The PDK used here is ASAP7 with modified .lib files: the timing, capacitance and power values were changed, while the .lef, .gds and wire RC files are unchanged. All results below are for the modified .lib, and differ from what the original PDK gives.

<file path="src/rtl/condicionador_botoes.sv">
// rtl/condicionador_botoes.sv - two-channel button conditioner: sync, debounce, press pulse, inc auto-repeat
// Channel 0 is adjust (single pulse per press), channel 1 is increment (press plus auto-repeat).
module condicionador_botoes #(
  parameter int DEB_CYCLES    = 16,
  parameter int HOLD_CYCLES   = 64,
  parameter int REPEAT_CYCLES = 16
) (
  input  logic clk,
  input  logic reset,
  input  logic btn_ajuste_raw,
  input  logic btn_inc_raw,
  output logic btn_ajuste,
  output logic btn_inc,
  output logic ajuste_nivel,
  output logic inc_nivel
);
  localparam int DW = $clog2(DEB_CYCLES + 1);
  localparam int HW = $clog2(HOLD_CYCLES + 1);
  localparam logic [DW-1:0] DEB_LAST  = DW'(DEB_CYCLES - 1);
  localparam logic [HW-1:0] HOLD_LOAD = HW'(HOLD_CYCLES - 1);
  localparam logic [HW-1:0] REP_LOAD  = HW'(REPEAT_CYCLES - 1);

  logic [1:0]    w_raw;
  logic [1:0]    r_sync1;
  logic [1:0]    r_sync2;
  logic [1:0]    r_level;
  logic [1:0]    r_pulse;
  logic [DW-1:0] r_deb_cnt [2];
  logic [HW-1:0] r_tmr;
  logic [1:0]    w_diff;
  logic [1:0]    w_accept;
  logic [1:0]    w_rise;
  logic          w_inc_fall;
  logic          w_rep_fire;

  assign w_raw = {btn_inc_raw, btn_ajuste_raw};

  always_ff @(posedge clk or negedge reset) begin
    if (!reset) begin
      r_sync1 <= '0;
      r_sync2 <= '0;
    end else begin
      r_sync1 <= w_raw;
      r_sync2 <= r_sync1;
    end
  end

  // The counter reaching DEB_CYCLES on this edge is the accept condition.
  always_comb begin
    w_diff   = '0;
    w_accept = '0;
    w_rise   = '0;
    for (int c = 0; c < 2; c++) begin
      w_diff[c]   = r_sync2[c] ^ r_level[c];
      w_accept[c] = w_diff[c] && (r_deb_cnt[c] == DEB_LAST);
      w_rise[c]   = w_accept[c] && !r_level[c];
    end
  end

  assign w_inc_fall = w_accept[1] && r_level[1];
  assign w_rep_fire = r_level[1] && !w_inc_fall && (r_tmr == '0);

  always_ff @(posedge clk or negedge reset) begin
    if (!reset) begin
      r_level      <= '0;
      r_deb_cnt[0] <= '0;
      r_deb_cnt[1] <= '0;
    end else begin
      for (int c = 0; c < 2; c++) begin
        if (!w_diff[c] || w_accept[c]) begin
          r_deb_cnt[c] <= '0;
        end else begin
          r_deb_cnt[c] <= r_deb_cnt[c] + 1'b1;
        end
        if (w_accept[c]) begin
          r_level[c] <= ~r_level[c];
        end
      end
    end
  end

  // Down-counter: loaded with the hold delay on press, reloaded with the repeat period on each repeat.
  always_ff @(posedge clk or negedge reset) begin
    if (!reset) begin
      r_tmr <= '0;
    end else if (w_rise[1]) begin
      r_tmr <= HOLD_LOAD;
    end else if (r_level[1] && !w_inc_fall) begin
      if (r_tmr == '0) begin
        r_tmr <= REP_LOAD;
      end else begin
        r_tmr <= r_tmr - 1'b1;
      end
    end else begin
      r_tmr <= '0;
    end
  end

  always_ff @(posedge clk or negedge reset) begin
    if (!reset) begin
      r_pulse <= '0;
    end else begin
      r_pulse[0] <= w_rise[0];
      r_pulse[1] <= w_rise[1] || w_rep_fire;
    end
  end

  assign btn_ajuste   = r_pulse[0];
  assign btn_inc      = r_pulse[1];
  assign ajuste_nivel = r_level[0];
  assign inc_nivel    = r_level[1];
endmodule

</file>
<file path="config.mk">
export PLATFORM = asap7
export DESIGN_NAME = condicionador_botoes
export DESIGN_NICKNAME = d
export VERILOG_FILES = /design/src/rtl/condicionador_botoes.sv
export SDC_FILE = /design/constraint.sdc
export NUM_CORES = 1
export LEC_CHECK = 0
export BC_NLDM_LIB_FILES = /design/modified/asap7sc7p5t_AO_RVT_FF_nldm_211120.lib /design/modified/asap7sc7p5t_INVBUF_RVT_FF_nldm_220122.lib /design/modified/asap7sc7p5t_OA_RVT_FF_nldm_211120.lib /design/modified/asap7sc7p5t_SIMPLE_RVT_FF_nldm_211120.lib /design/modified/asap7sc7p5t_SEQ_RVT_FF_nldm_220123.lib
export BUFFER_PORTS_ARGS = -buffer_cell BUFx2_ASAP7_75t_R
export CORE_MARGIN = 1.5
export CORE_UTILIZATION = 48
export CORNER = BC
export DETAILED_ROUTE_END_ITERATION = 8
export PLACE_DENSITY_LB_ADDON = 0.1
export SLEW_MARGIN = 10
export SYNTH_ARGS = -nofsm -noshare
export SYNTH_HDL_FRONTEND = slang
export SYNTH_SLANG_ARGS = --single-unit
</file>
<file path="constraint.sdc">
# times in ps, capacitances in fF
create_clock -name clk -period 390 [get_ports clk]
set_clock_uncertainty 15 [all_clocks]
set_input_delay 78 -clock clk [delete_from_list [all_inputs] [get_ports clk]]
set_output_delay 78 -clock clk [all_outputs]
set_load 0.5 [all_outputs]
</file>
<file path="asap7_excerpts/config.mk">
# Excerpt of asap7/config.mk
# A value set with ?= is a default, which the design's own settings replace.
export DONT_USE_CELLS          = *x1p*_ASAP7* *xp*_ASAP7*
export DONT_USE_CELLS          += SDF* ICG*
export IO_PLACER_H             ?= M4
export IO_PLACER_V             ?= M5
export PLACE_DENSITY ?= 0.60
export MIN_ROUTING_LAYER       ?= M2
export MIN_CLK_ROUTING_LAYER   ?= M4
export MAX_ROUTING_LAYER       ?= M7
</file>
<file path="asap7_excerpts/tech.lef">
# Excerpt of asap7/lef/asap7_tech_1x_201209.lef
LAYER M2
  TYPE ROUTING ;
  DIRECTION HORIZONTAL ;
  WIDTH 0.018 ;
  PITCH 0.045 0.036 ;
END M2
LAYER M3
  TYPE ROUTING ;
  DIRECTION VERTICAL ;
  PITCH 0.036 ;
  WIDTH 0.018 ;
END M3
LAYER M4
  TYPE ROUTING ;
  DIRECTION HORIZONTAL ;
  PITCH 0.048 ;
  WIDTH 0.024 ;
END M4
LAYER M5
  TYPE ROUTING ;
  DIRECTION VERTICAL ;
  PITCH 0.048 ;
  WIDTH 0.024 ;
END M5
LAYER M6
  TYPE ROUTING ;
  DIRECTION HORIZONTAL ;
  PITCH 0.064 ;
  WIDTH 0.032 ;
END M6
LAYER M7
  TYPE ROUTING ;
  DIRECTION VERTICAL ;
  PITCH 0.064 ;
  WIDTH 0.032 ;
  TYPE ROUTING ;
  DIRECTION VERTICAL ;
END M7
# Excerpt of asap7/lef/asap7sc7p5t_28_R_1x_220121a.lef
SITE asap7sc7p5t
  CLASS CORE ;
  SIZE 0.054 BY 0.270 ;
END asap7sc7p5t
</file>
<file path="asap7_excerpts/setRC.tcl">
# Excerpt of asap7/setRC.tcl
# kohm/um and fF/um, for estimates until the routed wires are extracted.
set_layer_rc -layer M2 -resistance 4.62311E-02 -capacitance 1.84542E-01
set_layer_rc -layer M3 -resistance 3.63251E-02 -capacitance 1.53955E-01
set_layer_rc -layer M4 -resistance 2.03083E-02 -capacitance 1.89434E-01
set_layer_rc -layer M5 -resistance 1.93005E-02 -capacitance 1.71593E-01
set_layer_rc -layer M6 -resistance 1.18619E-02 -capacitance 1.76146E-01
set_layer_rc -layer M7 -resistance 1.25311E-02 -capacitance 1.47030E-01
set_wire_rc -signal -resistance 3.23151E-02 -capacitance 1.73323E-01
set_wire_rc -clock -resistance 5.13971E-02 -capacitance 1.44549E-01
</file>
<file path="asap7_excerpts/modified/cells.lib">
/* modified .lib (not the original values) */
/* Excerpt of the modified library that the flow read. It holds, for a selection of cell families,
   the type with the most instances after synthesis of run 1. It also covers part of the worst setup
   path after layout of run 1. Delay tables are given for some arcs of that path, cut to the rows
   and columns near its slews and loads. Further tables are examples, with their first few index
   points only. All files have the units and conditions of the first. Everything else is left out.
   */
/* /design/modified/asap7sc7p5t_AO_RVT_FF_nldm_211120.lib (modified) */
library (asap7sc7p5t_AO_RVT_FF_nldm_211120) {
  delay_model : table_lookup;
  capacitive_load_unit (1,ff);
  leakage_power_unit : "1pW";
  time_unit : "1ps";
  voltage_unit : "1V";
  nom_voltage : 0.77;
  lu_table_template (delay_template_7x7_x1) {
    variable_1 : input_net_transition;
    variable_2 : total_output_net_capacitance;
  }
  cell (AO21x2_ASAP7_75t_R) {
    area : 0.10206;
    leakage_power () {
      value : 83.726;
    }
    pin (Y) {
      direction : output;
      function : "(A1 * A2) + (B)";
      timing () {
        related_pin : "A1";
        timing_sense : positive_unate;
        timing_type : combinational;
        cell_rise (delay_template_7x7_x1) {
          index_1 ("5, 10");
          index_2 ("1.44, 2.88, 5.76");
          values ( \
            "9.4379, 11.0325, 13.7798", \
            "10.0216, 11.6159, 14.3596" \
          );
        }
      }
    }
    pin (A1) {
      direction : input;
      capacitance : 0.570064;
      rise_capacitance : 0.570064;
      fall_capacitance : 0.563874;
    }
    pin (A2) {
      direction : input;
      capacitance : 0.584713;
      rise_capacitance : 0.584643;
      fall_capacitance : 0.584713;
    }
    pin (B) {
      direction : input;
      capacitance : 0.584946;
      rise_capacitance : 0.578327;
      fall_capacitance : 0.584946;
    }
  }
}
/* /design/modified/asap7sc7p5t_INVBUF_RVT_FF_nldm_220122.lib (modified) */
library (asap7sc7p5t_INVBUF_RVT_FF_nldm_211120) {
  lu_table_template (delay_template_7x7_x1) {
    variable_1 : input_net_transition;
    variable_2 : total_output_net_capacitance;
  }
  cell (BUFx2_ASAP7_75t_R) {
    area : 0.0729;
    pin (Y) {
      direction : output;
      function : "A";
      timing () {
        related_pin : "A";
        timing_sense : positive_unate;
        timing_type : combinational;
        cell_rise (delay_template_7x7_x1) {
          index_1 ("10, 20");
          index_2 ("1.44, 2.88");
          values ( \
            "11.3563, 13.1787", \
            "13.5151, 15.3262" \
          );
        }
      }
    }
    pin (A) {
      direction : input;
      capacitance : 0.721303;
      rise_capacitance : 0.721303;
      fall_capacitance : 0.720883;
    }
  }
  cell (INVx1_ASAP7_75t_R) {
    area : 0.04374;
    leakage_power () {
      value : 38.8133;
    }
    pin (Y) {
      direction : output;
      function : "!A";
      timing () {
        related_pin : "A";
        timing_sense : negative_unate;
        timing_type : combinational;
        cell_rise (delay_template_7x7_x1) {
          index_1 ("10, 20, 40");
          index_2 ("1.44, 2.88");
          values ( \
            "6.22841, 8.93762", \
            "8.20377, 11.4128", \
            "10.9242, 15.2229" \
          );
        }
      }
    }
    pin (A) {
      direction : input;
      capacitance : 0.642693;
      rise_capacitance : 0.642657;
      fall_capacitance : 0.642693;
    }
  }
}
/* /design/modified/asap7sc7p5t_OA_RVT_FF_nldm_211120.lib (modified) */
library (asap7sc7p5t_OA_RVT_FF_nldm_211120) {
  lu_table_template (delay_template_7x7_x1) {
    variable_1 : input_net_transition;
    variable_2 : total_output_net_capacitance;
  }
  cell (OA21x2_ASAP7_75t_R) {
    area : 0.10206;
    leakage_power () {
      value : 116.025;
    }
    pin (Y) {
      direction : output;
      function : "(A1 * B) + (A2 * B)";
      timing () {
        related_pin : "A1";
        timing_sense : positive_unate;
        timing_type : combinational;
        cell_rise (delay_template_7x7_x1) {
          index_1 ("5, 10, 20");
          index_2 ("1.44, 2.88");
          values ( \
            "14.9911, 17.4166", \
            "16.3919, 18.818", \
            "19.0775, 21.4786" \
          );
        }
      }
    }
    pin (A1) {
      direction : input;
      capacitance : 0.556521;
      rise_capacitance : 0.549108;
      fall_capacitance : 0.556521;
    }
    pin (A2) {
      direction : input;
      capacitance : 0.583641;
      rise_capacitance : 0.583641;
      fall_capacitance : 0.583579;
    }
    pin (B) {
      direction : input;
      capacitance : 0.572689;
      rise_capacitance : 0.572689;
      fall_capacitance : 0.566327;
    }
  }
}
/* /design/modified/asap7sc7p5t_SIMPLE_RVT_FF_nldm_211120.lib (modified) */
library (asap7sc7p5t_SIMPLE_RVT_FF_nldm_250407) {
  lu_table_template (delay_template_7x7) {
    variable_1 : input_net_transition;
    variable_2 : total_output_net_capacitance;
  }
  power_lut_template (power_template_7x7) {
    variable_1 : input_transition_time;
    variable_2 : total_output_net_capacitance;
  }
  cell (AND3x1_ASAP7_75t_R) {
    area : 0.08748;
    cell_leakage_power : 39.3342;
    leakage_power () {
      value : 39.3342;
    }
    pin (Y) {
      direction : output;
      function : "(A * B * C)";
      timing () {
        related_pin : "A";
        timing_sense : positive_unate;
        timing_type : combinational;
        cell_rise (delay_template_7x7) {
          index_1 ("5, 10, 20");
          index_2 ("0.72, 1.44, 2.88");
          values ( \
            "9.94133, 11.557, 14.316", \
            "10.7339, 12.3406, 15.0953", \
            "12.3049, 13.9201, 16.6834" \
          );
        }
      }
      internal_power () {
        related_pin : "C";
        rise_power (power_template_7x7) {
          index_1 ("5, 10, 20");
          index_2 ("0.72, 1.44");
          values ( \
            "0.351261, 0.3608", \
            "0.340904, 0.35034", \
            "0.331294, 0.337467" \
          );
        }
      }
    }
    pin (A) {
      direction : input;
      capacitance : 0.646789;
      rise_capacitance : 0.645898;
      fall_capacitance : 0.646789;
    }
    pin (B) {
      direction : input;
      capacitance : 0.606323;
      rise_capacitance : 0.606323;
      fall_capacitance : 0.595263;
    }
    pin (C) {
      direction : input;
      capacitance : 0.638963;
      rise_capacitance : 0.638963;
      fall_capacitance : 0.627143;
    }
  }
  cell (NAND2x1_ASAP7_75t_R) {
    area : 0.08748;
    cell_leakage_power : 81.7855;
    leakage_power () {
      value : 81.7855;
    }
    pin (Y) {
      direction : output;
      function : "(!A) + (!B)";
      timing () {
        related_pin : "A";
        timing_sense : negative_unate;
        timing_type : combinational;
        cell_rise (delay_template_7x7) {
          index_1 ("5, 10");
          index_2 ("0.72, 1.44, 2.88");
          values ( \
            "8.06514, 10.1475, 14.1953", \
            "9.76974, 11.8645, 15.9399" \
          );
        }
      }
    }
    pin (A) {
      direction : input;
      capacitance : 1.33794;
      rise_capacitance : 1.33794;
      fall_capacitance : 1.29618;
    }
    pin (B) {
      direction : input;
      capacitance : 1.33988;
      rise_capacitance : 1.33789;
      fall_capacitance : 1.33988;
    }
  }
  cell (NOR2x1_ASAP7_75t_R) {
    area : 0.08748;
    cell_leakage_power : 41.7443;
    leakage_power () {
      value : 41.7443;
    }
    pin (Y) {
      direction : output;
      function : "(!A * !B)";
      timing () {
        related_pin : "A";
        timing_sense : negative_unate;
        timing_type : combinational;
        cell_rise (delay_template_7x7) {
          index_1 ("5, 10, 20");
          index_2 ("0.72, 1.44");
          values ( \
            "5.97205, 7.63477", \
            "7.04476, 8.76055", \
            "8.42676, 10.4725" \
          );
        }
      }
    }
    pin (A) {
      direction : input;
      capacitance : 1.13302;
      rise_capacitance : 1.09486;
      fall_capacitance : 1.13302;
    }
    pin (B) {
      direction : input;
      capacitance : 1.14836;
      rise_capacitance : 1.14836;
      fall_capacitance : 1.14632;
    }
  }
  cell (OR2x2_ASAP7_75t_R) {
    area : 0.08748;
    cell_leakage_power : 108.935;
    leakage_power () {
      value : 108.935;
    }
    pin (Y) {
      direction : output;
      function : "(A) + (B)";
      timing () {
        related_pin : "A";
        timing_sense : positive_unate;
        timing_type : combinational;
        cell_rise (delay_template_7x7) {
          index_1 ("5, 10");
          index_2 ("1.44, 2.88");
          values ( \
            "13.7124, 15.9734", \
            "15.2106, 17.4659" \
          );
        }
      }
    }
    pin (A) {
      direction : input;
      capacitance : 0.643013;
      rise_capacitance : 0.628892;
      fall_capacitance : 0.643013;
    }
    pin (B) {
      direction : input;
      capacitance : 0.640687;
      rise_capacitance : 0.640687;
      fall_capacitance : 0.640048;
    }
  }
  cell (TIEHIx1_ASAP7_75t_R) {
    area : 0.04374;
    cell_leakage_power : 0.518908;
    leakage_power () {
      value : 0.518908;
    }
    pin (H) {
      direction : output;
      function : "1";
    }
  }
  cell (XOR2x2_ASAP7_75t_R) {
    area : 0.16038;
    cell_leakage_power : 181.378;
    leakage_power () {
      value : 181.378;
    }
    pin (Y) {
      direction : output;
      function : "(A * !B) + (!A * B)";
      timing () {
        related_pin : "A";
        timing_sense : non_unate;
        timing_type : combinational;
        cell_rise (delay_template_7x7) {
          index_1 ("5, 10, 20");
          index_2 ("1.44, 2.88");
          values ( \
            "23.7056, 26.3587", \
            "25.2114, 27.8687", \
            "27.8302, 30.4898" \
          );
        }
      }
      internal_power () {
        related_pin : "B";
        rise_power (power_template_7x7) {
          index_1 ("5, 10, 20");
          index_2 ("1.44, 2.88");
          values ( \
            "1.85091, 1.87024", \
            "1.83338, 1.85662", \
            "1.82345, 1.84525" \
          );
        }
      }
    }
    pin (A) {
      direction : input;
      capacitance : 1.12528;
      rise_capacitance : 1.03815;
      fall_capacitance : 1.12528;
    }
    pin (B) {
      direction : input;
      capacitance : 1.22237;
      rise_capacitance : 1.22237;
      fall_capacitance : 1.21498;
    }
  }
}
/* /design/modified/asap7sc7p5t_SEQ_RVT_FF_nldm_220123.lib (modified) */
library (asap7sc7p5t_SEQ_RVT_FF_nldm_220123) {
  lu_table_template (delay_template_7x7) {
    variable_1 : input_net_transition;
    variable_2 : total_output_net_capacitance;
  }
  power_lut_template (passive_power_template_7x1) {
    variable_1 : input_transition_time;
  }
  cell (DFFASRHQNx1_ASAP7_75t_R) {
    area : 0.37908;
    leakage_power () {
      value : 175.417;
    }
    pin (QN) {
      direction : output;
      function : "IQN";
      timing () {
        related_pin : "CLK";
        timing_sense : non_unate;
        timing_type : rising_edge;
        cell_fall (delay_template_7x7) {
          index_1 ("20, 40");
          index_2 ("0.72, 1.44, 2.88");
          values ( \
            "30.234, 33.1327, 37.8133", \
            "33.3051, 36.2013, 40.8752" \
          );
        }
      }
    }
    pin (CLK) {
      direction : input;
      capacitance : 0.568562;
      rise_capacitance : 0.568562;
      fall_capacitance : 0.568343;
      internal_power () {
        when : "(!D * !RESETN * !SETN * !QN)";
        rise_power (passive_power_template_7x1) {
          index_1 ("5, 10, 20");
          values ( \
            "0.324465, 0.31977, 0.315223" \
          );
        }
      }
    }
    pin (D) {
      direction : input;
      capacitance : 0.704475;
      rise_capacitance : 0.704475;
      fall_capacitance : 0.701177;
    }
    pin (RESETN) {
      direction : input;
      capacitance : 0.907287;
      rise_capacitance : 0.907287;
      fall_capacitance : 0.904342;
    }
    pin (SETN) {
      direction : input;
      capacitance : 1.31584;
      rise_capacitance : 1.31318;
      fall_capacitance : 1.31584;
    }
    ff (IQN,IQNN) {
      clear : "!SETN";
      clocked_on : "CLK";
      next_state : "!D";
      preset : "!RESETN";
    }
  }
}
</file>
# results with the modified .lib
Yosys cells after proc, flatten, opt, wreduce, memory -nomap -nowiden. Index checks and enable logic that the tools add are counted.

Register bits after elaboration: 25. Bits of input ports: 4. Logic and storage cells: 38. Output and inout bits: 4.

Muxes and demuxes: 5. Add/subtract/negate cells: 3. Reductions and logical operators: 16. Equal/unequal tests: 2. Bitwise logic cells: 4.

Operators with widths (number): $mux W7 (3); $add A5 B1 Y5 const B (2); $eq A5 B4 Y1 const B (2); $mux W5 (2); $logic_and A1 B1 Y1 (7); $logic_not A7 Y1 (1); $sub A7 B1 Y7 const B (1); $logic_not A1 Y1 (5); $logic_or A1 B1 Y1 (3); $not A1 Y1 (2); $xor A1 B1 Y1 (2).

Longest topological paths before layout. Gate-level depths: netlist of run 1.

Word-level depth: 7. Mapped depth: 4. Gate-level depth less buffers: 4.

Worst setup path before layout of run 1. OpenSTA, ideal clock, no wires.

Path kind: reg-to-reg. From: register r_deb_cnt[0] in the netlist's numbering. To: register r_pulse[1]. Clock period less this slack: 137.6 ps. Arrival time: 119.1 ps. Cell stages (with the launch flop): 5. Path slack: 252.4 ps. Path through: DFFASRHQNx1 -> OR3x2 -> OR2x2 -> OA21x2 -> AO21x2.

Longest elaborated chain between the ends: 7.

Ends and longest elaborated chain: from (decl) (line 28) `logic [DW-1:0] r_deb_cnt [2];`; from (signal, indexed assignment) (line 73) `r_deb_cnt[c] <= r_deb_cnt[c] + 1'b1;`; $eq A5 B4 Y1 * (line 55) `w_accept[c] = w_diff[c] && (r_deb_cnt[c] == DEB_LAST);`; $logic_and A1 B1 Y1 * (line 55); $logic_and A1 B1 Y1 (line 60) `assign w_inc_fall = w_accept[1] && r_level[1];`; $logic_not A1 Y1 (line 61) `assign w_rep_fire = r_level[1] && !w_inc_fall && (r_tmr == '0);`; $logic_and A1 B1 Y1 (2 in series) (line 61); $logic_or A1 B1 Y1 * (line 104) `r_pulse[1] <= w_rise[1] || w_rep_fire;`; to (signal assigned) (line 104); to (decl) (line 27) `logic [1:0] r_pulse;`.

Mark *: on every way between the ends. The rest lies on a longest branch, timed or not. A chain may end at the register's enable or synchronous reset.

Worst setup path in the final report of run 1.
From: register r_level[1]. To: output inc_nivel.

RTL lines: from (decl) (line 26) `logic [1:0] r_level;`; from (signal, indexed assignment) (line 76) `r_level[c] <= ~r_level[c];`; to (decl) (line 15) `output logic inc_nivel`.

No word-level cell between the ends.

Cells and area after synthesis of run 1, for the excerpt's cell types.
Instances and area: DFFASRHQNx1 (number 25, area 9.477 um^2); INVx1 (number 11, area 0.481 um^2); AND3x1 (number 10, area 0.875 um^2); AO21x2 (number 7, area 0.714 um^2); XOR2x2 (number 5, area 0.802 um^2); OR2x2 (number 4, area 0.350 um^2); OA21x2 (number 3, area 0.306 um^2); NAND2x1 (number 3, area 0.262 um^2); NOR2x1 (number 3, area 0.262 um^2); TIEHIx1 (number 1, area 0.044 um^2); other types (8) (number 18, area 1.910 um^2); total (number 90, area 15.484 um^2).

Slew, load and delay along the final worst setup path of run 1. Extracted parasitics: loads include the wires, and delays are computed at the effective capacitance, not at the whole load.

Path kind: reg-to-output. Clock arrival at the launching flip-flop: 30.0 ps.

Arcs: DFFASRHQNx1 (timing arc CLK -> QN, edge in and out rise -> fall, wire delay to the input 0.0 ps, input slew 26.3 ps, load capacitance 2.66 fF, arc delay 38.0 ps); INVx1 (timing arc A -> Y, edge in and out fall -> rise, wire delay to the input 0.1 ps, input slew 19.3 ps, load capacitance 2.21 fF, arc delay 9.7 ps); BUFx2 (timing arc A -> Y, edge in and out rise -> rise, wire delay to the input 0.2 ps, input slew 12.8 ps, load capacitance 0.63 fF, arc delay 10.9 ps).

Arrival time: 88.9 ps. Data required time: 297.0 ps. Path slack: 208.1 ps.

# results with the modified .lib
==> flow_metrics.tcl, run 1 <==
set metrics [dict create \
    cts_tree "built" \
    h-tree-depth 1 \
    power_leakage_nw 7.213 \
    wl_m3_um 101 \
    r2r-start "r_deb_cnt[0]" \
    clkTransAtPathRegs_ps 26 \
    yosysSeqAreaShare 0.6121 \
    setup_tns_ps 0 \
    fin_nets 130 \
    cts_setup_buffers 0 \
    diodes 0 \
    crit_path_start "r_level[1]" \
    m2_length_um 82 \
    rows 20 \
    synth.avg_cell_area_sq_um 0.1720 \
    fin_crit_ps 181.9 \
    p_per_area_nw_per_um2 7471 \
    hold_violations 0 \
    clk_path_buf_depth 2 \
    final_area_sq_um 18.66 \
    ff2ff_setup_slack_ps 242 \
    cts-root-buf "BUFx2" \
    chipWidth_um 8.679 \
    vdd_drop_max_v 0.004202 \
    p_sw_frac 0.3002 \
    design.core.area_sq_um 30.33 \
    crit_arrival_ps 89 \
    worstMarginPinSlew_ps 68.85 \
    setup_viol 0 \
    drt_iter0_markers 24 \
    drt_first_pass_iters 2 \
    finalCritPeriodShare 0.4665 \
    critPathRequiredTime_ps 297 \
    r2r.worst_path.cells 4 \
    synth_seq_cells 25 \
    p_clk_frac 0.452 \
    grt_pass1_vias 812 \
    path_cells "INVx1 -> BUFx2" \
    synth_top_cell_by_area "DFFASRHQNx1" \
    status "completed" \
    cap_violations 0 \
    grt_overflow 0 \
    crit_fanout 3 \
    fillers 144 \
    port_buffers 7 \
    synth.distinct_cells 18 \
    clkSinkCount 25 \
    final_layout_size_suffix_gt1_frac 0.2960 \
    rsz0062_at_grt "no" \
    place_hpwl_um 144.7 \
    dieArea_sq_um 75.33 \
    r2r_end "r_tmr[4]" \
    grt_pass1_wl_um 345 \
    netSwitchingPower_uw 41.86 \
    synthTopCellsByArea "DFFASRHQNx1, AND3x1, XOR2x2, AO21x2, INVx1" \
    die_h_um 8.679 \
    synth_top_area_share 0.6121 \
    io_pins 8 \
    critical_path.endpoint "inc_nivel" \
    syn2layout_area_growth_pct 20.53 \
    crit_type "reg2out" \
    netlist_instances 90 \
    hold_path.class "reg2reg" \
    cts_resized 0 \
    ant_nets 0 \
    relSlewSlack 0.7848 \
    via_per_inst 5.206 \
    final_cell_mix "DFFASRHQNx1, TIEHIx1, INVx1, AND3x1, BUFx2" \
    slew_viol_final 0 \
    grt_usage 0.03466 \
    ff_latch_area_sq_um 9.477 \
    end_kind "output port" \
    fmax_ghz 5.497 \
    numCtsBuffers 3 \
    yosysWarnings 1 \
    dr_wl_m4_um 11 \
    initial_core_util 0.5106 \
    avgRoutedWirePerCell_um 1.218 \
    multi_input_area_sq_um 5.482 \
    wl_um 201 \
    grt_max_degree 26 \
    cp_slowest_cell "DFFASRHQNx1" \
    pwr-share-comb 0.098 \
    internal_power_uw 97.56 \
    postLayoutCoreUtil 0.6154 \
    placed_area_sq_um 18.21 \
    drc 0 \
    synthesis.area_sq_um 15.48 \
    power_frac_seq 0.451 \
    gp_congestion 0.4711 \
    vias 859 \
    clock_latency_ps 30 \
    hold_buffers 0 \
    critPathMaxStageDelay_ps 38 \
    startpoint_type "register" \
]
==> worst min path at each step <==
stage               slack (ps)         end  cells past startpoint  startpoint
floorplan                    7  r_sync2[0]                      1  r_sync1[0]
global placement             8  r_sync2[1]                      1  r_sync1[1]
detailed placement           8  r_sync2[1]                      1  r_sync1[1]
CTS                          8  r_sync2[1]                      1  r_sync1[1]
global route                 9  r_sync2[1]                      1  r_sync1[1]
finish                       8  r_sync2[1]                      1  r_sync1[1]
==> logic make-up after synthesis <==
| kind of cell | count (synthesis) | share of synthesized area |
|---|---|---|
| compound gates | 15 | 0.1017 |
| xor+xnor | 7 | 0.07250 |
| buf+inv | 11 | 0.03107 |
| flops | 25 | 0.6121 |
| other cells | 1 | 0.002825 |
| simple gates | 31 | 0.1798 |
==> registers in the layout, indices dropped and copies added (netlist names) <==
name and cells:
r_deb_cnt 10, r_tmr 7, r_level 2, r_pulse 2, r_sync1 2, r_sync2 2
==> layer usage <==
layer	part of all wire	GRT usage
M4	0.055	0.01225
M6	0	0
M7	0	0
M3	0.50	0.06538
M2	0.41	0.07729
M5	0.025	0.01569
==> worst max-delay path: cells and delay by family, from the launching register on <==
kind                   cells  cell delay [ps]
DFF                        1               38
buffers and inverters      2               21
==> power by group through the flow <==
stage / logic [mW] / clock network (mW) / registers [mW]
after floorplan: 0.0104 / 0 / 0.0645
after global placement: 0.0135 / 0 / 0.0648
after detailed placement: 0.0136 / 0 / 0.0648
after CTS: 0.0136 / 0.0644 / 0.0629
after global routing: 0.0143 / 0.0668 / 0.0631
final: 0.0136 / 0.0630 / 0.0629
==> final cells by class <==
cell class	instances	area share
clock buffer	4	0.02422
tap	40	0.06250
timing repair buffer	7	0.02734
sequential	25	0.5078
tie	25	0.05859
multi-input combinational	53	0.2937
inverter	11	0.02578
==> through the flow <==
| stage | worst slack, ps | total power, mW | std cells | hold WS [ps] |
|---|---|---|---|---|
| floorplan | 252.4 | 0.07498 | 114 | 7.098 |
| global placement | 244.8 | 0.07827 | 161 | 7.578 |
| detailed placement | 243.0 | 0.07835 | 161 | 7.527 |
| CTS | 207.2 | 0.1409 | 165 | 8.155 |
| global route | 203.8 | 0.1442 | 165 | 9.270 |
| finish | 208.1 | 0.1394 | 165 | 8.031 |
==> synthesized netlist by cell type, drive strengths merged <==
| master | count |
|---|---|
| OAI21 | 2 |
| INV | 11 |
| XNOR2 | 2 |
| AO21 | 8 |
| NAND2 | 3 |
| XOR2 | 5 |
| DFFASRHQN | 25 |
| AND2 | 4 |
| OR3 | 3 |
| OR2 | 4 |
| AND4 | 4 |
| NOR2 | 3 |
| TIEHI | 1 |
| AOI21 | 2 |
| OA21 | 3 |
| AND3 | 10 |
Power figures use the tool's default switching activity.
==> run 2: changes to the inputs <==
--- a/config.mk
+++ b/config.mk
@@ -5,6 +5,7 @@
 export SDC_FILE = /design/constraint.sdc
 export NUM_CORES = 1
 export LEC_CHECK = 0
+export ABC_AREA = 1
 export BC_NLDM_LIB_FILES = /design/modified/asap7sc7p5t_AO_RVT_FF_nldm_211120.lib /design/modified/asap7sc7p5t_INVBUF_RVT_FF_nldm_220122.lib /design/modified/asap7sc7p5t_OA_RVT_FF_nldm_211120.lib /design/modified/asap7sc7p5t_SIMPLE_RVT_FF_nldm_211120.lib /design/modified/asap7sc7p5t_SEQ_RVT_FF_nldm_220123.lib
 export BUFFER_PORTS_ARGS = -buffer_cell BUFx2_ASAP7_75t_R
 export CORE_MARGIN = 1.5
==> constraint.sdc (replaced) <==
# times in ps, capacitances in fF
create_clock -name clk -period 160 [get_ports clk]
set_clock_uncertainty 15 [all_clocks]
set_input_delay 32 -clock clk [delete_from_list [all_inputs] [get_ports clk]]
set_output_delay 32 -clock clk [all_outputs]
set_load 0.5 [all_outputs]
# results with the modified .lib
==> run 2 against run 1 <==
  * Combinational power rose to 2.9 times the previous value
  * Final area rose by 8.3%
  * Clock-buffer cell count fell by 1
  * Global-route usage rose by 0.30 points
  * Sequential share of layout area fell by 3.9 points
  * Critical path type unchanged
==> flow_metrics.tcl, run 2 <==
set metrics [dict create \
    status "completed" \
    dr_wl_m4_um 13 \
    netlist_instances 110 \
    cts_setup_buffers 0 \
    crit_type "reg2out" \
    diodes 0 \
    vdd_drop_max_v 0.009393 \
    hold_buffers 5 \
    drc 0 \
    vias 949 \
    finalCritPeriodShare 0.8809 \
    p_per_area_nw_per_um2 14740 \
    grt_overflow 0 \
    ff2ff_setup_slack_ps 25 \
    largest-register "r_deb_cnt" \
    end_kind "output port" \
    clkTransAtPathRegs_ps 26 \
    synthTopCellsByArea "DFFASRHQNx1, AOI21x1, AND3x1, INVx1, AND2x2" \
    initial_core_util 0.5076 \
    r2r_end "r_pulse[1]" \
    design.core.area_sq_um 33.37 \
    cap_violations 0 \
    power_leakage_nw 7.769 \
    chipWidth_um 8.941 \
    synth_commonest_cells "DFFASRHQNx1, INVx1, AND3x1" \
    grt_pass1_vias 919 \
    cp_num_buf_inv 2 \
    hold_path.class "in2reg" \
    grt_max_degree 26 \
    h-tree-depth 1 \
    async_reset_ff_frac 1.000 \
    yosysWarnings 1 \
    cts-root-buf "BUFx2" \
    m2_length_um 87 \
    startpoint_type "register" \
    critPathTopFamily "flip-flops" \
    reg.largest.list "r_deb_cnt: 10 flops, r_tmr: 7 flops" \
    clkSinkCount 25 \
    drt_iter0_markers 1 \
    fin_crit_ps 140.9 \
    synth.avg_cell_area_sq_um 0.1540 \
    die_h_um 8.941 \
    ant_nets 0 \
    largest_reg_flops 10 \
    synth_flop_cell "DFFASRHQNx1" \
    syn2layout_area_growth_pct 19.28 \
    whs_ps 3.189 \
    hold_violations 0 \
    clock_latency_ps 30 \
    avgRoutedWirePerCell_um 1.173 \
    hold_path.startpoint "btn_inc_raw" \
    r2r-start "r_deb_cnt[0]" \
    slew_viol_final 0 \
    setup_tns_ps 0 \
    place_hpwl_um 171.9 \
    min_to "r_sync1[1]" \
    synth_top_area_share 0.5594 \
    crit_fanout 4 \
    final_layout_size_suffix_gt1_frac 0.2886 \
    gp_congestion 0.4792 \
    final_cell_mix "DFFASRHQNx1, TIEHIx1, INVx1, BUFx2, AND3x1" \
    cp_slowest_cell "DFFASRHQNx1" \
    setup_viol 0 \
    grt_usage 0.03764 \
    r2r.worst_path.cells 4 \
    critPathMaxStageDelay_ps 45 \
    synth_top_cell_by_area "DFFASRHQNx1" \
    cts_resized 0 \
    crit_arrival_ps 94 \
    port_buffers 7 \
    critPathRequiredTime_ps 113 \
    synth.distinct_cells 22 \
    fillers 177 \
    relSlewSlack 0.7813 \
    path_cells "INVx4 -> BUFx2" \
    rows 21 \
    via_per_inst 4.969 \
    dieArea_sq_um 79.94 \
    rsz0062_at_grt "no" \
    yosysSeqAreaShare 0.5594 \
    fin_nets 154 \
    numCtsBuffers 3 \
    whs_path_depth 3 \
    wl_um 224 \
    io_pins 8 \
    grt_pass1_wl_um 385 \
    worstMarginPinSlew_ps 69.99 \
    cts_tree "built" \
    clk_path_buf_depth 2 \
    yosysMostFrequentCell "DFFASRHQNx1" \
    wl_m3_um 115 \
    fmax_ghz 7.095 \
    drt_first_pass_iters 2 \
    synth_seq_cells 25 \
    synthesis.area_sq_um 16.94 \
]
[run 2: metal layers]
metal	vias up	GRT usage	share of wire
M1	390	-	-
M2	524	0.07678	0.39
M3	26	0.07916	0.51
M4	9	0.01249	0.058
M5	0	0.01551	0.031
M6	0	0	0
M7	-	0	0
[run 2: stage by stage]
| step | instance area (sq um) | utilization | instances | power (mW) | worst slack [ps] |
|---|---|---|---|---|---|
| CTS | 20.21 | 0.6055 | 191 | 0.3003 | 18.71 |
| global placement | 19.58 | 0.5867 | 182 | 0.1936 | 30.11 |
| finish | 20.21 | 0.6055 | 191 | 0.2979 | 19.05 |
| floorplan | 17.99 | - | 134 | 0.1856 | 34.90 |
| global route | 20.21 | 0.6055 | 191 | 0.3089 | 15.82 |
| detailed placement | 19.58 | 0.5867 | 182 | 0.1943 | 27.60 |
[run 2: tightest hold or removal path: cells and delay by family]
family	cells	cell delay (ps)
buffers and inverters	3	27
[run 2: worst max-delay path by stage]
stage / end / startpoint / slack [ps] / depth (start not counted)
final: inc_nivel / r_level[1] / 19 / 2
after global routing: inc_nivel / r_level[1] / 16 / 2
after CTS: inc_nivel / r_level[1] / 19 / 2
after detailed placement: r_level[1] / r_deb_cnt[0] / 28 / 5
after global placement: r_level[1] / r_deb_cnt[0] / 30 / 5
after floorplan: r_level[1] / r_deb_cnt[0] / 35 / 6
[run 2: power breakdown]
group	switching, mW	internal, mW	total [mW]	leakage (nW)
Clock	0.0747	0.0306	0.105	0.100
Combinational	0.0219	0.0181	0.0400	5.27
Sequential	0.00612	0.146	0.152	2.40
Total	0.103	0.195	0.298	7.77
[run 2: cell families (layout without fill, tap and decap cells)]
| group | after synthesis | after routing | synth area share |
|---|---|---|---|
| AO/OA/AOI/OAI | 21 | 21 | 0.1368 |
| XOR/XNOR | 5 | 5 | 0.04733 |
| buffers and inverters | 27 | 42 | 0.08176 |
| flip-flops | 25 | 25 | 0.5594 |
| other | 1 | 25 | 0.002582 |
| AND/OR/NAND/NOR | 31 | 31 | 0.1721 |
[run 2: final cells by class]
class | count | area (sq um) | share of cell area
inverter | 26 | 1.239 | 0.06133
clock buffer | 3 | 0.2187 | 0.01082
tie | 25 | 1.094 | 0.05411
timing repair buffer | 12 | 0.8748 | 0.04329
sequential | 25 | 9.477 | 0.4690
tap | 42 | 1.225 | 0.06061
clock inverter | 1 | 0.04374 | 0.002165
multi-input combinational | 57 | 6.036 | 0.2987
==> run 3: changes to the inputs <==
--- a/config.mk
+++ b/config.mk
@@ -12,6 +12,7 @@
 export CORE_UTILIZATION = 48
 export CORNER = BC
 export DETAILED_ROUTE_END_ITERATION = 8
+export MAX_ROUTING_LAYER = M5
 export PLACE_DENSITY_LB_ADDON = 0.1
 export SLEW_MARGIN = 10
 export SYNTH_ARGS = -nofsm -noshare
# results with the modified .lib
==> run 3 against run 2 <==
  * Worst setup slack improved by 0.50 ps
  * Die area unchanged
  * Total power shrank 0.31%
  * Flip-flop and latch count unchanged
  * Routed wire length shrank 1.3%
  * Sequential share of layout area did not move
  * Final cell count unchanged
  * Largest power group unchanged
==> flow_metrics.tcl, run 3 (synthesis gave the netlist of run 2 again) <==
set metrics [dict create \
    status "completed" \
    p_per_area_nw_per_um2 14700 \
    die_h_um 8.941 \
    fin_crit_ps 140.5 \
    diodes 0 \
    numCtsBuffers 3 \
    avgRoutedWirePerCell_um 1.157 \
    final_cell_mix "DFFASRHQNx1, TIEHIx1, INVx1, BUFx2, AND3x1" \
    place_hpwl_um 171.6 \
    clock_latency_ps 30 \
    whs_path_depth 3 \
    final_area_sq_um 20.21 \
    via_per_inst 5.016 \
    grt_pass1_vias 916 \
    path_cells "INVx4 -> BUFx2" \
    largest-register "r_deb_cnt" \
    largest_reg_flops 10 \
    gp_congestion 0.5181 \
    reg.largest.list "r_deb_cnt: 10 flops, r_tmr: 7 flops" \
    vdd_drop_max_v 0.009057 \
    clk_path_buf_depth 2 \
    power_leakage_nw 7.769 \
    cts-root-buf "BUFx2" \
    h-tree-depth 1 \
    crit_type "reg2out" \
    initial_core_util 0.5076 \
    final_layout_size_suffix_gt1_frac 0.2886 \
    grt_usage 0.04829 \
    drt_first_pass_iters 2 \
    syn2layout_area_growth_pct 19.28 \
    grt_overflow 0 \
    design.core.area_sq_um 33.37 \
    grt_pass1_wl_um 380 \
    clkSinkCount 25 \
    rsz0062_at_grt "no" \
    clkTransAtPathRegs_ps 25 \
    grt_max_degree 26 \
    chipWidth_um 8.941 \
    startpoint_type "register" \
    ant_nets 0 \
    worstMarginPinSlew_ps 69.98 \
    end_kind "output port" \
    finalCritPeriodShare 0.8778 \
    cts_tree "built" \
    relSlewSlack 0.7813 \
    drc 0 \
    cp_slowest_cell "DFFASRHQNx1" \
    cts_setup_buffers 0 \
    hold_violations 0 \
    io_pins 8 \
    slew_viol_final 0 \
    dieArea_sq_um 79.94 \
    setup_tns_ps 0 \
    r2r.worst_path.cells 5 \
    vias 958 \
    critPathRequiredTime_ps 113 \
    port_buffers 7 \
    hold_path.class "in2reg" \
    crit_fanout 4 \
    wl_um 221 \
    drt_iter0_markers 16 \
    critPathMaxStageDelay_ps 46 \
    crit_arrival_ps 93 \
    fin_nets 154 \
    setup_viol 0 \
    fmax_ghz 7.120 \
    rows 21 \
    cap_violations 0 \
    placed_area_sq_um 19.58 \
]
run 3: per-layer routing:
layer,wire [um],global-route usage,up-vias
M6,0,-,0
M1,-,-,390
M7,0,-,-
M5,5,0.01176,0
M4,8,0.01093,8
M2,87,0.07678,537
M3,119,0.07995,23
run 3: metrics by stage:
step | hold slack (ps) | util | cells | total power, mW | worst slack (ps)
3_3_place_gp | 7.175 | 0.5867 | 182 | 0.1936 | 30.07
6_report | 3.526 | 0.6055 | 191 | 0.2970 | 19.55
3_5_place_dp | 7.724 | 0.5867 | 182 | 0.1942 | 27.03
2_1_floorplan | 4.491 | - | 134 | 0.1856 | 34.90
5_1_grt | 2.661 | 0.6055 | 191 | 0.3087 | 15.56
4_1_cts | 3.408 | 0.6055 | 191 | 0.2986 | 19.12
run 3: critical path, delay by kind of cell, from the launching register on:
family,cells,cell delay [ps]
buffers and inverters,2,18
flip-flops,1,46
run 3: cell type report:
class,instances,area [sq um]
fill,179,13.17
sequential,25,9.477
multi-input combinational,57,6.036
inverter,26,1.239
tap,42,1.225
tie,25,1.094
timing repair buffer,12,0.8748
clock buffer,3,0.2187
clock inverter,1,0.04374
run 3: final timing paths:
check | from | end | slack (ps)
setup / recovery | r_level[1] | inc_nivel | 20
setup reg to reg | r_deb_cnt[0] | r_tmr[4] | 25
max in group asynchronous | reset | r_pulse[1] | 108
hold reg to reg | r_sync1[1] | r_sync2[1] | 8
hold / removal | btn_inc_raw | r_sync1[1] | 4
min in group asynchronous | reset | r_deb_cnt[2] | 7
run 3: timing repair:
action | 4_1_cts | 5_1_grt
hold buffers | 5 | 0
hold endpoints to repair | 12 | 0
resized for setup | 0 | 0
run 3: power by group:
group	switching (mW)	internal (mW)
clock	0.0737	0.0306
sequential	0.00620	0.146
combinational	0.0220	0.0181
total	0.102	0.195
